**src/rtl/prog_delay_buf_pkg.sv**
```systemverilog
// Shared types and helpers for the programmable delay line.
// FILL/RUN state encoding, constant clog2, delay clamp.
package prog_delay_buf_pkg;

  typedef enum logic {
    FILL = 1'b0,
    RUN  = 1'b1
  } state_t;

  function automatic int clog2(input int v);
    int r;
    r = 0;
    while ((1 << r) < v) r++;
    return r;
  endfunction

  // Requested delays outside 1..max are pinned to the nearest legal value
  function automatic int dly_clamp(input int d, input int max);
    if (d < 1) return 1;
    if (d > max) return max;
    return d;
  endfunction

endpackage

```
**src/rtl/prog_delay_buf_mem.sv**
```systemverilog
// Simple dual-port storage: synchronous write, combinational read.
// Read-before-write on the same edge falls out of the async read.
module prog_delay_buf_mem #(
  parameter int W     = 9,
  parameter int DEPTH = 128,
  parameter int AW    = 7
) (
  input  logic          clk,
  input  logic          we,
  input  logic [AW-1:0] waddr,
  input  logic [W-1:0]  wdata,
  input  logic [AW-1:0] raddr,
  output logic [W-1:0]  rdata
);

  logic [W-1:0] mem [DEPTH];

  always_ff @(posedge clk)
    if (we) mem[waddr] <= wdata;

  assign rdata = mem[raddr];

endmodule

```
**src/rtl/prog_delay_buf.sv**
```systemverilog
// Runtime-programmable delay line over a circular buffer with fill tracking.
// Optional synchronous flush port clr when DELAY_BUF_CLR_EN is defined.
module prog_delay_buf
  import prog_delay_buf_pkg::*;
#(
  parameter int DW        = 8,
  parameter int MAX_DEPTH = 128,
  parameter int DEF_DELAY = 8,
  localparam int AW       = clog2(MAX_DEPTH),
  localparam int DLW      = AW + 1
) (
  input  logic           clk,
  input  logic           rst,
  input  logic           en,
  input  logic           dly_ld,
  input  logic [DLW-1:0] dly_i,
  input  logic [DW-1:0]  din,
  input  logic           din_vld,
`ifdef DELAY_BUF_CLR_EN
  input  logic           clr,
`endif
  output logic [DW-1:0]  dout,
  output logic           dout_vld,
  output logic           primed
);

  state_t         st, st_nxt, st_base;
  logic [AW-1:0]  wp, rd_addr;
  logic [DLW-1:0] dly_r, dly_nxt, cnt, cnt_nxt, cnt_base;
  logic [DW:0]    rd_data, pipe, out_q, out_nxt;
  logic           we;

  // A load takes effect on its own edge, so everything below uses dly_nxt
  assign dly_nxt = dly_ld ? DLW'(dly_clamp(int'(dly_i), MAX_DEPTH)) : dly_r;
  assign rd_addr = wp - AW'(dly_nxt - DLW'(1));
  assign pipe    = (dly_nxt == DLW'(1)) ? {din_vld, din} : rd_data;

  prog_delay_buf_mem #(.W(DW + 1), .DEPTH(MAX_DEPTH), .AW(AW)) u_mem (
    .clk   (clk),
    .we    (we),
    .waddr (wp),
    .wdata ({din_vld, din}),
    .raddr (rd_addr),
    .rdata (rd_data)
  );

  always_comb begin
    st_base  = dly_ld ? FILL : st;
    cnt_base = dly_ld ? '0 : cnt;
    st_nxt   = st_base;
    cnt_nxt  = cnt_base;
    out_nxt  = out_q;
    we       = 1'b0;
    if (en) begin
      we = 1'b1;
      if (st_base == RUN || cnt_base == dly_nxt - DLW'(1)) begin
        out_nxt = pipe;
        st_nxt  = RUN;
      end else begin
        out_nxt = '0;
        cnt_nxt = cnt_base + DLW'(1);
      end
    end
`ifdef DELAY_BUF_CLR_EN
    if (clr) begin
      st_nxt  = FILL;
      cnt_nxt = '0;
      out_nxt = '0;
      we      = 1'b0;
    end
`endif
  end

  always_ff @(posedge clk or posedge rst) begin
    if (rst) begin
      st    <= FILL;
      cnt   <= '0;
      wp    <= '0;
      dly_r <= DLW'(DEF_DELAY);
      out_q <= '0;
    end else begin
      st    <= st_nxt;
      cnt   <= cnt_nxt;
      dly_r <= dly_nxt;
      out_q <= out_nxt;
      if (we) wp <= wp + AW'(1);
    end
  end

  assign {dout_vld, dout} = out_q;
  assign primed           = (st == RUN);

endmodule

```
**config.mk**
```make
export PLATFORM = ihp-sg13g2
export DESIGN_NAME = prog_delay_buf
export DESIGN_NICKNAME = d
export VERILOG_FILES = /design/src/rtl/prog_delay_buf_pkg.sv /design/src/rtl/prog_delay_buf_mem.sv /design/src/rtl/prog_delay_buf.sv
export SDC_FILE = /design/constraint.sdc
export NUM_CORES = 1
export LEC_CHECK = 0
export ABC_AREA = 1
export ABC_CLOCK_PERIOD_IN_PS = 2800
export BUFFER_PORTS_ARGS = -buffer_cell sg13g2_buf_2
export CAP_MARGIN = 20
export CORE_MARGIN = 20
export CORE_UTILIZATION = 60
export DETAILED_ROUTE_END_ITERATION = 10
export GPL_TIMING_DRIVEN = 0
export PLACE_DENSITY = 0.8
export SLEW_MARGIN = 20
export SYNTH_ARGS = -nofsm -noshare
export SYNTH_HDL_FRONTEND = slang
export SYNTH_SLANG_ARGS = --single-unit
```
**constraint.sdc**
```tcl
create_clock -name clk -period 2.8 [get_ports clk]
set_clock_uncertainty 0.15 [all_clocks]
set_input_delay 0.56 -clock clk [delete_from_list [all_inputs] [get_ports clk]]
set_output_delay 0.56 -clock clk [all_outputs]
set_load 0.02 [all_outputs]
```
======== Word level (Yosys, flattened, before mapping) ========
Memory sizes are Yosys's and may differ from the RTL's.
Index checks and enable logic that the tools add are counted.
word-level totals
  memory bits (writable) .................. 1,152
  output and inout bits ................... 10
  memories ................................ 1
  register bits ........................... 33
cells by class
  multiplexer cells ....................... 19
  add/sub/neg operators ................... 4
  equality and inequality tests ........... 2
  order comparisons ....................... 2
  reductions and logical operators ........ 1
memory list
  memory     words  width  rd ports  clocked after memory_dff  wr ports  RTL line                  RTL
  u_mem.mem  128    9      1         0                         1         prog_delay_buf_mem.sv:16  logic [W-1:0] mem [DEPTH];
operators with widths
  operator                                                               number
  8-bit 2-to-1 mux                                                       7
  9-bit 2-to-1 mux                                                       2
  1-bit 2-to-1 mux                                                       10
  8-bit by 1-bit adder with 8-bit output (second input constant)         1
  8-bit by 1-bit == test with 1-bit output (second input constant)       1
  8-bit == test                                                          1
  8-bit > comparator (second input constant)                             1
  8-bit by 1-bit < comparator with 1-bit output (second input constant)  1
  8-bit by 1-bit subtractor with 8-bit output (second input constant)    1
  7-bit by 1-bit adder with 7-bit output (second input constant)         1
  7-bit subtractor                                                       1
  1-bit logical OR                                                       1

======== Depth between registers and ports, before layout ========
Gate-level depths: netlist of run 1.
  depth in word-level cells ............... 11
  mapped depth ............................ 28
  gate-level depth less buffers ........... 24

======== Cells and area by module ========
Synthesis of run 1 repeated with hierarchy kept, for this count alone.
second synthesis, totals
  cells, all modules ...................... 7,089
  area total of the unflattened synthesis .. 112,450.9 um2
by module, submodules not included
  module              instances  area an instance (um2)  cells each
  prog_delay_buf_mem  1          108,657.2               6,813
  prog_delay_buf      1          3,793.8                 276

======== Worst setup path before layout of run 1 ========
OpenSTA, ideal clock, no wires.
  path type ............................... input port to flip-flop
  from .................................... in dly_ld
  to ...................................... reg out_q[0]
  buffers on the path ..................... 8
  arrival time ............................ 2,308 ps
  library setup time ...................... 119 ps
  stages on the path ...................... 23
  path slack .............................. 222 ps
  path through ............................ buf_16 buf_8 o21ai_1 buf_2 nand2_2 buf_8 nand2_1 nand3_1 buf_1 a21oi_2 xor2_1 buf_8 buf_16 buf_16 a21oi_1 o21ai_1 nand3b_1 nand3_1 nand2_1 a21oi_1 nand2_1 nand2_1 nand2_1
between the ends
  longest elaborated chain between the ends .. 6
RTL lines
  what                                         RTL line              RTL
  start, declared                              prog_delay_buf.sv:15  input logic dly_ld,
  8-bit 2-to-1 mux                             prog_delay_buf.sv:34  assign dly_nxt = dly_ld ? DLW'(dly_clamp(int'(dly_i), MAX_DEPTH)) : dly_r;
  8-bit by 1-bit subtractor with 8-bit output  prog_delay_buf.sv:56  if (st_base == RUN || cnt_base == dly_nxt - DLW'(1)) begin
  7-bit subtractor                             prog_delay_buf.sv:35  assign rd_addr = wp - AW'(dly_nxt - DLW'(1));
  memory read 128 x 9 bit                      -
  9-bit 2-to-1 mux                             prog_delay_buf.sv:36  assign pipe = (dly_nxt == DLW'(1)) ? {din_vld, din} : rd_data;
  9-bit 2-to-1 mux *                           prog_delay_buf.sv:56
  end signal, assigned                         prog_delay_buf.sv:85  out_q <= out_nxt;
  end, declared                                prog_delay_buf.sv:30  logic [DW:0] rd_data, pipe, out_q, out_nxt;
Every way passes the cells marked *; elsewhere a longest branch is shown, timed or not.
A chain may end at the register's enable or synchronous reset.

======== Final worst setup path of run 1 ========
  from .................................... in dly_ld
  to ...................................... reg out_q[4]
Same word-level chain as after synthesis.

==> flow_summary.ini, run 1 <==
[status]
violations = fanout limit, setup timing
status = finished with violations

[yosys]
synth_cells = 6943
ys_ff_latch = 1185
synth_most_common_cell = nand2_1
synth_top_flop_cell = dfrbpq_1
yosysWarnings = 1
synth.avg_cell_area_um2 = 15.5
synth_top_area_frac = 0.539
syn_area_um2 = 108000
yosysSeqAreaShare = 0.539
synth.distinct_cells = 30
synth_common_cells = nand2_1 (1490), o21ai_1 (1391), dfrbpq_1 (1185)
synth_largest_area_cell = dfrbpq_1
yosys-top-cells-area = dfrbpq_1 (54%), o21ai_1 (12%), nand2_1 (10%)

[min_path]
hold_path.class = flop to flop
whs_endpoint = u_mem.mem[96][8]
min_from = u_mem.mem[96][8]
min_path_cells = 2

[placement]
io_buffer_count = 28
place_area_um2 = 121000
post-place-ws_ns = -1.96
dpl.hpwl_mm = 259
gp_congestion = 0.557

[grt]
grt_antenna_before_repair = 2
first_global_vias = 55007
grt_max_degree = 17
grt.overflow.total = 0
grt_usage = 0.195
grt_pass1_wl_mm = 468

[worst_setup_path]
r2r_cells = 27
crit_top_cell = buf_16
worstPathMaxFanout = 8
crit_path_start = dly_ld
cpMaxStageDelayCell = o21ai_1
rrSetupSlack_ns = -0.44
critPathRequiredTime_ns = 2.95
cp.arrival_ns = 3.52
rr_startpoint = dly_r[0]
max_stage_delay_ns = 0.33
path_class = input port to flop
cp-end-kind = flop
worst_setup_path_start_kind = input port
timing.rr.end = out_q[4]

[drt]
drt-vias-per-instance = 6.62
vias = 60022
firstDrtPassIters = 5
totalWireLength_mm = 338
wl_per_cell_um = 37.2
drt_first_iter_violations = 6954
drc_errors = 0
ant_nets = 0

[clocking]
clock_latency_ns = 0.42
clk_path_buf_depth = 4
hold_buffers = 0
clk_pin_slew_ns = 0.02
root_buffer = buf_16
cts.sinks = 1185
htree_num_levels = 5
cts_tree = built
numCtsBuffers = 198

[floorplanning]
die_area_um2 = 215000
die_h_um = 464
dieWidth_um = 464
ios = 31
core_area_um2 = 178000
fp-row-count = 111
start_util = 0.607
tap_cells = 0

[final_layout]
fin_area_um2 = 135000
drive_gt1_frac = 0.0925
syn2layout_area_growth_pct = 25.5
antenna_cells = 0
nets = 9080

[timing]
max_freq_ghz = 0.297
finalSetupViolations = 12
finalCriticalPeriod_ns = 3.37
drv_fanout = 1
relSlewSlack = 0.770
hold_ws_ns = 0.134
slew_viol_final = 0
tightest_slew_ns = 0.577
final_hold_viol_count = 0
rsz0062_at_grt = true
setup_slack_ns = -0.565
post-route-period-util = 1.20

[flow_run]
maxCapViolCount = 0

[power_and_ir_drop]
power_density_nw_per_um2 = 562
leakagePower_nw = 3630
ir_drop_mv = 24.4
[layer usage]
metal / wire, µm / track usage
Metal2: 138000 / 0.433
Metal3: 145000 / 0.310
Metal4: 45900 / 0.0415
Metal5: 8140 / 0.0104
[state kept, by name, indices dropped and copies added (netlist names)]
signal     flops
cnt            8
out_q          9
u_mem.mem   1152
wp             7
primed         1
dly_r          8
[cell type report]
cell class | count | area, µm²
clock inverters | 1 | 5.44
flip-flops and latches | 1185 | 58100
plain buffers | 698 | 7990
multi-input cells | 5004 | 42600
clock buffers | 210 | 9530
inverters | 51 | 341
repair buffers | 769 | 8300
tie cells | 1152 | 8360
fillers | 7470 | 42400
[layout by cell type (no fill, tap or decap), types with 10 or more instances in the layout]
cell / instances
a21oi_1: 596
a21oi_2: 37
buf_1: 961
buf_16: 262
buf_2: 182
buf_4: 122
buf_8: 150
dfrbpq_1: 1185
inv_1: 42
nand2_1: 1451
nand2_2: 56
nand2b_1: 194
nand3_1: 247
nor2_1: 390
nor2_2: 16
nor2b_1: 576
o21ai_1: 1391
tiehi: 1152
xnor2_1: 12
xor2_1: 10
[kinds of logic (layout without fill, tap and decap cells)]
| kind of cell | count (synthesis) | count (layout) | synth area share |
|---|---|---|---|
| and+or+nand+nor | 2950 | 2950 | 0.217 |
| buffers and inverters | 753 | 1729 | 0.0693 |
| xor gates and xnor gates | 22 | 22 | 0.00296 |
| other | 1 | 1152 | 0.0000674 |
| AOI/OAI and AO/OA | 2029 | 2029 | 0.171 |
| DFF | 1185 | 1185 | 0.539 |
| muxes | 3 | 3 | 0.000505 |
[what timing repair did]
item	CTS	global route
endpoints found under the hold margin	0	0
setup buffers	85	42
setup endpoints to repair	423	446
gates cloned	0	0
resized for setup	534	119
pin swaps	125	77
[through the flow]
step	std cells	setup TNS [ns]	power (mW)	utilization
final	9070	-4.39	76.0	0.761
after global routing	9070	-4.34	77.5	0.761
after global placement	8122	-49.17	51.6	0.655
after CTS	9052	-2.43	73.5	0.755
after floorplan	8094	0	44.1	-
after detailed placement	8758	-255.15	54.2	0.681
[worst max path at each step]
stage | end | depth (start not counted)
floorplan | out_q[0] | 23
global placement | out_q[5] | 23
detailed placement | out_q[5] | 28
CTS | out_q[0] | 27
global route | out_q[0] | 26
finish | out_q[4] | 29
[report_power, final]
part / internal, mW / switching, mW / total [mW]
clock network: 10.9 / 5.50 / 16.4
logic: 11.2 / 16.9 / 28.1
registers: 29.8 / 1.70 / 31.5
[critical path, delay by kind of cell]
family / cells / cell delay, ns
simple gates: 7 / 0.83
compound gates: 5 / 0.67
buf+inv: 16 / 1.31
xor+xnor: 1 / 0.13
Note: power is estimated with default switching activity, not from simulation.
==> run 2, diff against run 1 <==
--- a/config.mk
+++ b/config.mk
@@ -8,11 +8,11 @@
 export ABC_AREA = 1
 export ABC_CLOCK_PERIOD_IN_PS = 2800
 export BUFFER_PORTS_ARGS = -buffer_cell sg13g2_buf_2
-export CAP_MARGIN = 20
 export CORE_MARGIN = 20
 export CORE_UTILIZATION = 60
 export DETAILED_ROUTE_END_ITERATION = 10
 export GPL_TIMING_DRIVEN = 0
+export MAX_ROUTING_LAYER = Metal4
 export PLACE_DENSITY = 0.8
 export SLEW_MARGIN = 20
 export SYNTH_ARGS = -nofsm -noshare
==> constraint.sdc (replaced) <==
create_clock -name clk -period 2.8 [get_ports clk]
set_clock_uncertainty 0.15 [all_clocks]
set_input_delay 0.56 -clock clk [delete_from_list [all_inputs] [get_ports clk]]
set_output_delay 0.56 -clock clk [all_outputs]
set_load 0.005 [all_outputs]
==> run 2 against run 1 <==
Effect of this change:
- the run still ends with fanout limit, setup timing unresolved
- non-clock buffer count grew 13
- worst hold slack is essentially flat
- via count grew 1.2%
- sequential power is essentially flat
- worst setup slack lost 0.086 ns
- design area grew 0.34%
- combinational power grew 2%
- total power grew 0.86%
- fmax shrank 2.5%
- register-to-register slack lost 0.08 ns
- die area is the same
- count of clock-buffer cells in the layout is the same
- critical path type unchanged
- largest power group unchanged
==> flow_summary.ini, run 2 (synthesis gave the netlist of run 1 again) <==
[clocking]
clock_latency_ns = 0.43
root_buffer = buf_16
htree_num_levels = 5
clk_path_buf_depth = 4
clk_pin_slew_ns = 0.02
hold_buffers = 0
cts.sinks = 1185
cts_tree = built
numCtsBuffers = 198

[grt]
grt_max_degree = 17
first_global_vias = 55572
grt_antenna_before_repair = 2
grt_usage = 0.269
grt_pass1_wl_mm = 473
grt.overflow.total = 0

[power_and_ir_drop]
power_density_nw_per_um2 = 565
ir_drop_mv = 34.2
leakagePower_nw = 3620

[floorplanning]
ios = 31
core_area_um2 = 178000
start_util = 0.607
tap_cells = 0
dieWidth_um = 464
die_area_um2 = 215000
fp-row-count = 111
die_h_um = 464

[timing]
finalSetupViolations = 17
finalCriticalPeriod_ns = 3.45
slew_viol_final = 0
drv_fanout = 1
tightest_slew_ns = 0.637
max_freq_ghz = 0.290
post-route-period-util = 1.23
rsz0062_at_grt = true
relSlewSlack = 0.746
hold_ws_ns = 0.134
setup_slack_ns = -0.651
final_hold_viol_count = 0

[placement]
dpl.hpwl_mm = 259
io_buffer_count = 28
gp_congestion = 0.696
place_area_um2 = 121000

[final_layout]
reg_top3 = u_mem.mem: 1152 flops, out_q: 9 flops
fillers = 7398
multi_input_area_um2 = 42600
final_common_cell = nand2_1
drive_gt1_frac = 0.0916
top_register = u_mem.mem
largest_reg_flops = 1152
syn2layout_area_growth_pct = 25.9
mostFrequentLayoutCells = nand2_1 (1456), o21ai_1 (1391), dfrbpq_1 (1185)
seq_area_um2 = 58100
nets = 9093
fin_area_um2 = 136000

[min_path]
hold_path.class = flop to flop
min_from = u_mem.mem[96][8]

[worst_setup_path]
r2r_cells = 25
cp-end-kind = flop
rrSetupSlack_ns = -0.52
cp.arrival_ns = 3.61
critPathCapture = out_q[4]
max_stage_delay_ns = 0.36
critPathRequiredTime_ns = 2.95
rr_startpoint = dly_r[0]
crit_path_start = dly_ld
worstPathMaxFanout = 8
cpMaxStageDelayCell = nand3_1
worst_setup_path_start_kind = input port
path_class = input port to flop
crit_top_cell = nand3_1
timing.rr.end = out_q[4]

[drt]
totalWireLength_mm = 339
vias = 60725
drc_errors = 0
route.metal3.wl_mm = 154
wl_metal4_mm = 42.9
wl_per_cell_um = 37.3
drt-vias-per-instance = 6.68
ant_nets = 0
firstDrtPassIters = 6
drt_first_iter_violations = 7415
wl_metal2_mm = 142

[status]
status = finished with violations
violations = fanout limit, setup timing

[flow_run]
maxCapViolCount = 0
-- run 2: routing by layer --
| metal | global-route usage | vias to the layer above | part of all wire |
|---|---|---|---|
| Metal1 | - | 26984 | - |
| Metal2 | 0.454 | 28592 | 0.42 |
| Metal3 | 0.321 | 5149 | 0.45 |
| Metal4 | 0.0209 | 0 | 0.13 |
| Metal5 | - | - | 0 |
-- run 2: power by group --
group / internal, mW / total [mW] / switching [mW]
logic: 11.6 / 28.8 / 17.2
registers: 29.8 / 31.5 / 1.71
clock network: 10.9 / 16.4 / 5.51
total: 52.3 / 76.7 / 24.4
-- run 2: how the worst min path moves through the flow --
stage	endpoint	depth (start not counted)
6_report	u_mem.mem[96][8]	2
5_1_grt	u_mem.mem[24][3]	2
4_1_cts	wp[0]	2
3_5_place_dp	u_mem.mem[24][3]	2
3_3_place_gp	u_mem.mem[70][2]	2
2_1_floorplan	u_mem.mem[0][0]	2
-- run 2: repair_timing --
action,4_1_cts,5_1_grt
setup buffers,85,45
endpoints found under the setup margin,423,458
resized for setup,534,156
pin swaps,125,116
endpoints found under the hold margin,0,0
-- run 2: metrics by stage --
step	total power, mW	worst slack (ns)	util	std cells	setup TNS, ns
after floorplan	44.1	0.222	-	8094	0
after global placement	51.6	-0.867	0.655	8122	-49.17
after detailed placement	54.2	-1.96	0.681	8758	-255.15
after CTS	73.5	-0.265	0.755	9052	-2.43
after global routing	78.0	-0.590	0.764	9083	-6.46
final	76.7	-0.651	0.764	9084	-6.45
-- run 2: cell type report --
cell class / instances / share of cell area
inverter: 51 / 0.00246
buffer: 699 / 0.0603
clock buffer: 210 / 0.0702
multi-input combinational: 5004 / 0.314
timing repair buffer: 781 / 0.0634
antenna: 1 / 0.0000401
tie: 1152 / 0.0616
sequential: 1185 / 0.428
clock inverter: 1 / 0.0000401
-- run 2: critical path, delay by kind of cell --
| family | cells | cell delay (ns) |
|---|---|---|
| buffers and inverters | 14 | 1.24 |
| and+or+nand+nor | 7 | 0.96 |
| AOI/OAI and AO/OA | 5 | 0.71 |
| xor gates and xnor gates | 1 | 0.13 |
==> run 3, diff against run 2 <==
--- a/config.mk
+++ b/config.mk
@@ -13,7 +13,7 @@
 export DETAILED_ROUTE_END_ITERATION = 10
 export GPL_TIMING_DRIVEN = 0
 export MAX_ROUTING_LAYER = Metal4
-export PLACE_DENSITY = 0.8
+export PLACE_DENSITY = 0.85
 export SLEW_MARGIN = 20
 export SYNTH_ARGS = -nofsm -noshare
 export SYNTH_HDL_FRONTEND = slang
==> run 3 against run 2 <==
Effect of this change:
- the run still ends with fanout limit, setup timing unresolved
- largest cell class unchanged
- critical endpoint is now out_q[5]
- register-to-register slack got worse by 0.10 ns
- global-route usage increased by 1.3 points
- sequential power about the same
- count of clock-buffer cells in the layout is the same
- core utilization up 0.35 points
- worst hold slack worse by 0.0017 ns
- first-iteration DRC count grew 30%
- critical path depth down 2
- worst setup slack got worse by 0.090 ns
==> flow_summary.ini, run 3 (synthesis gave the netlist of run 1 again) <==
[status]
status = finished with violations
violations = fanout limit, setup timing

[timing]
drv_fanout = 1
hold_ws_ns = 0.133
finalCriticalPeriod_ns = 3.54
finalSetupViolations = 11
post-route-period-util = 1.26
rsz0062_at_grt = true
setup_slack_ns = -0.741
tightest_slew_ns = 0.609
relSlewSlack = 0.757
slew_viol_final = 0
max_freq_ghz = 0.282
tns_ns = -5.54
final_hold_viol_count = 0

[clocking]
numCtsBuffers = 198
cts.sinks = 1185
htree_num_levels = 5
clk_pin_slew_ns = 0.02
clock_latency_ns = 0.44
root_buffer = buf_16
clk_path_buf_depth = 4
hold_buffers = 0
cts_tree = built

[drt]
wl_per_cell_um = 40.2
ant_nets = 0
firstDrtPassIters = 11
vias = 64529
drt-vias-per-instance = 7.12
drc_errors = 0
drt_first_iter_violations = 9613
totalWireLength_mm = 364

[grt]
grt_antenna_before_repair = 0
grt_usage = 0.282
grt_pass1_wl_mm = 497
grt.overflow.total = 0
grt_max_degree = 17
first_global_vias = 57493

[final_layout]
nets = 9074
fin_util = 0.767
largest_reg_flops = 1152
fin_area_um2 = 136000
drive_gt1_frac = 0.0972
final_cells = 9065
syn2layout_area_growth_pct = 26.5
reg_top3 = u_mem.mem: 1152 flops, out_q: 9 flops
top_register = u_mem.mem
final_common_cell = nand2_1
mostFrequentLayoutCells = nand2_1 (1447), o21ai_1 (1391), dfrbpq_1 (1185)

[placement]
dp.cells = 8759
dpl.hpwl_mm = 258
gp_congestion = 0.708
post-place-ws_ns = -1.94
io_buffer_count = 28
place_area_um2 = 121000

[floorplanning]
ios = 31
fp-row-count = 111
core_area_um2 = 178000
start_util = 0.607
die_h_um = 464
tap_cells = 0
die_area_um2 = 215000
dieWidth_um = 464

[min_path]
hold_path.class = flop to flop
min_path_cells = 2

[worst_setup_path]
cp.arrival_ns = 3.70
critPathRequiredTime_ns = 2.96
r2r_cells = 23
worst_setup_path_start_kind = input port
worstPathMaxFanout = 8
cp-end-kind = flop
path_class = input port to flop

[power_and_ir_drop]
leakagePower_nw = 3750
p_seq_frac = 0.403
netSwitchingFraction = 0.328
p_total_mw = 78.6
power_density_nw_per_um2 = 577
clkPwrFrac = 0.211
p_int_mw = 52.8
power.net_switching_mw = 25.8
combPwrFrac = 0.386
ir_drop_mv = 18.3

[flow_run]
maxCapViolCount = 0
-- run 3: area by class of cell --
| cell class | count | area (µm²) |
|---|---|---|
| fill | 6643 | 41400 |
| antenna | 1 | 5.44 |
| timing repair buffer | 760 | 8860 |
| tie | 1152 | 8360 |
| clock buffer | 210 | 9530 |
| inverter | 51 | 337 |
| buffer | 701 | 8370 |
| clock inverter | 1 | 5.44 |
| multi-input combinational | 5004 | 42800 |
| sequential | 1185 | 58100 |
-- run 3: worst paths after layout --
kind,from,end,slack [ns]
max,dly_ld,out_q[5],-0.74
min,u_mem.mem[106][6],u_mem.mem[106][6],0.13
max reg2reg,dly_r[0],out_q[5],-0.62
min reg2reg,u_mem.mem[106][6],u_mem.mem[106][6],0.13
max in group asynchronous,rst,out_q[5],1.32
min in group asynchronous,rst,wp[6],0.52
-- run 3: per-layer routing --
metal / share of wire / GRT usage / vias to the layer above / wire length (µm)
Metal3: 0.43 / 0.322 / 7605 / 157000
Metal1: - / - / 26955 / -
Metal4: 0.18 / 0.0380 / 0 / 64500
Metal5: 0 / - / - / 0
Metal2: 0.39 / 0.476 / 29969 / 143000
-- run 3: worst max-delay path: stages --
cell	delay [ns]
buf_16	0.07
buf_16	0.07
buf_16	0.07
o21ai_1	0.12
buf_2	0.13
buf_1	0.08
buf_1	0.07
nand3_1	0.16
nand2_2	0.08
buf_8	0.11
buf_8	0.09
buf_4	0.14
buf_2	0.13
buf_4	0.19
nor2b_1	0.07
a21oi_1	0.11
nor2_2	0.06
o21ai_1	0.15
nand3_1	0.38
nand3_1	0.12
a21oi_1	0.09
o21ai_1	0.35
nand2_2	0.19
nand2_2	0.06
nand2_2	0.04
-- run 3: power by group through the flow --
stage | Sequential (mW) | Clock, mW | Combinational (mW)
6_report | 31.6 | 16.6 | 30.4
4_1_cts | 31.4 | 16.2 | 26.6
2_1_floorplan | 31.0 | 0 | 13.1
3_5_place_dp | 31.5 | 0 | 22.7
5_1_grt | 31.8 | 16.9 | 30.7
3_3_place_gp | 31.3 | 0 | 20.0
-- run 3: repair_timing --
item                       CTS  global route
pin swaps                  123           101
setup buffers               72            32
resized for setup          624           158
setup endpoints to repair  372           391
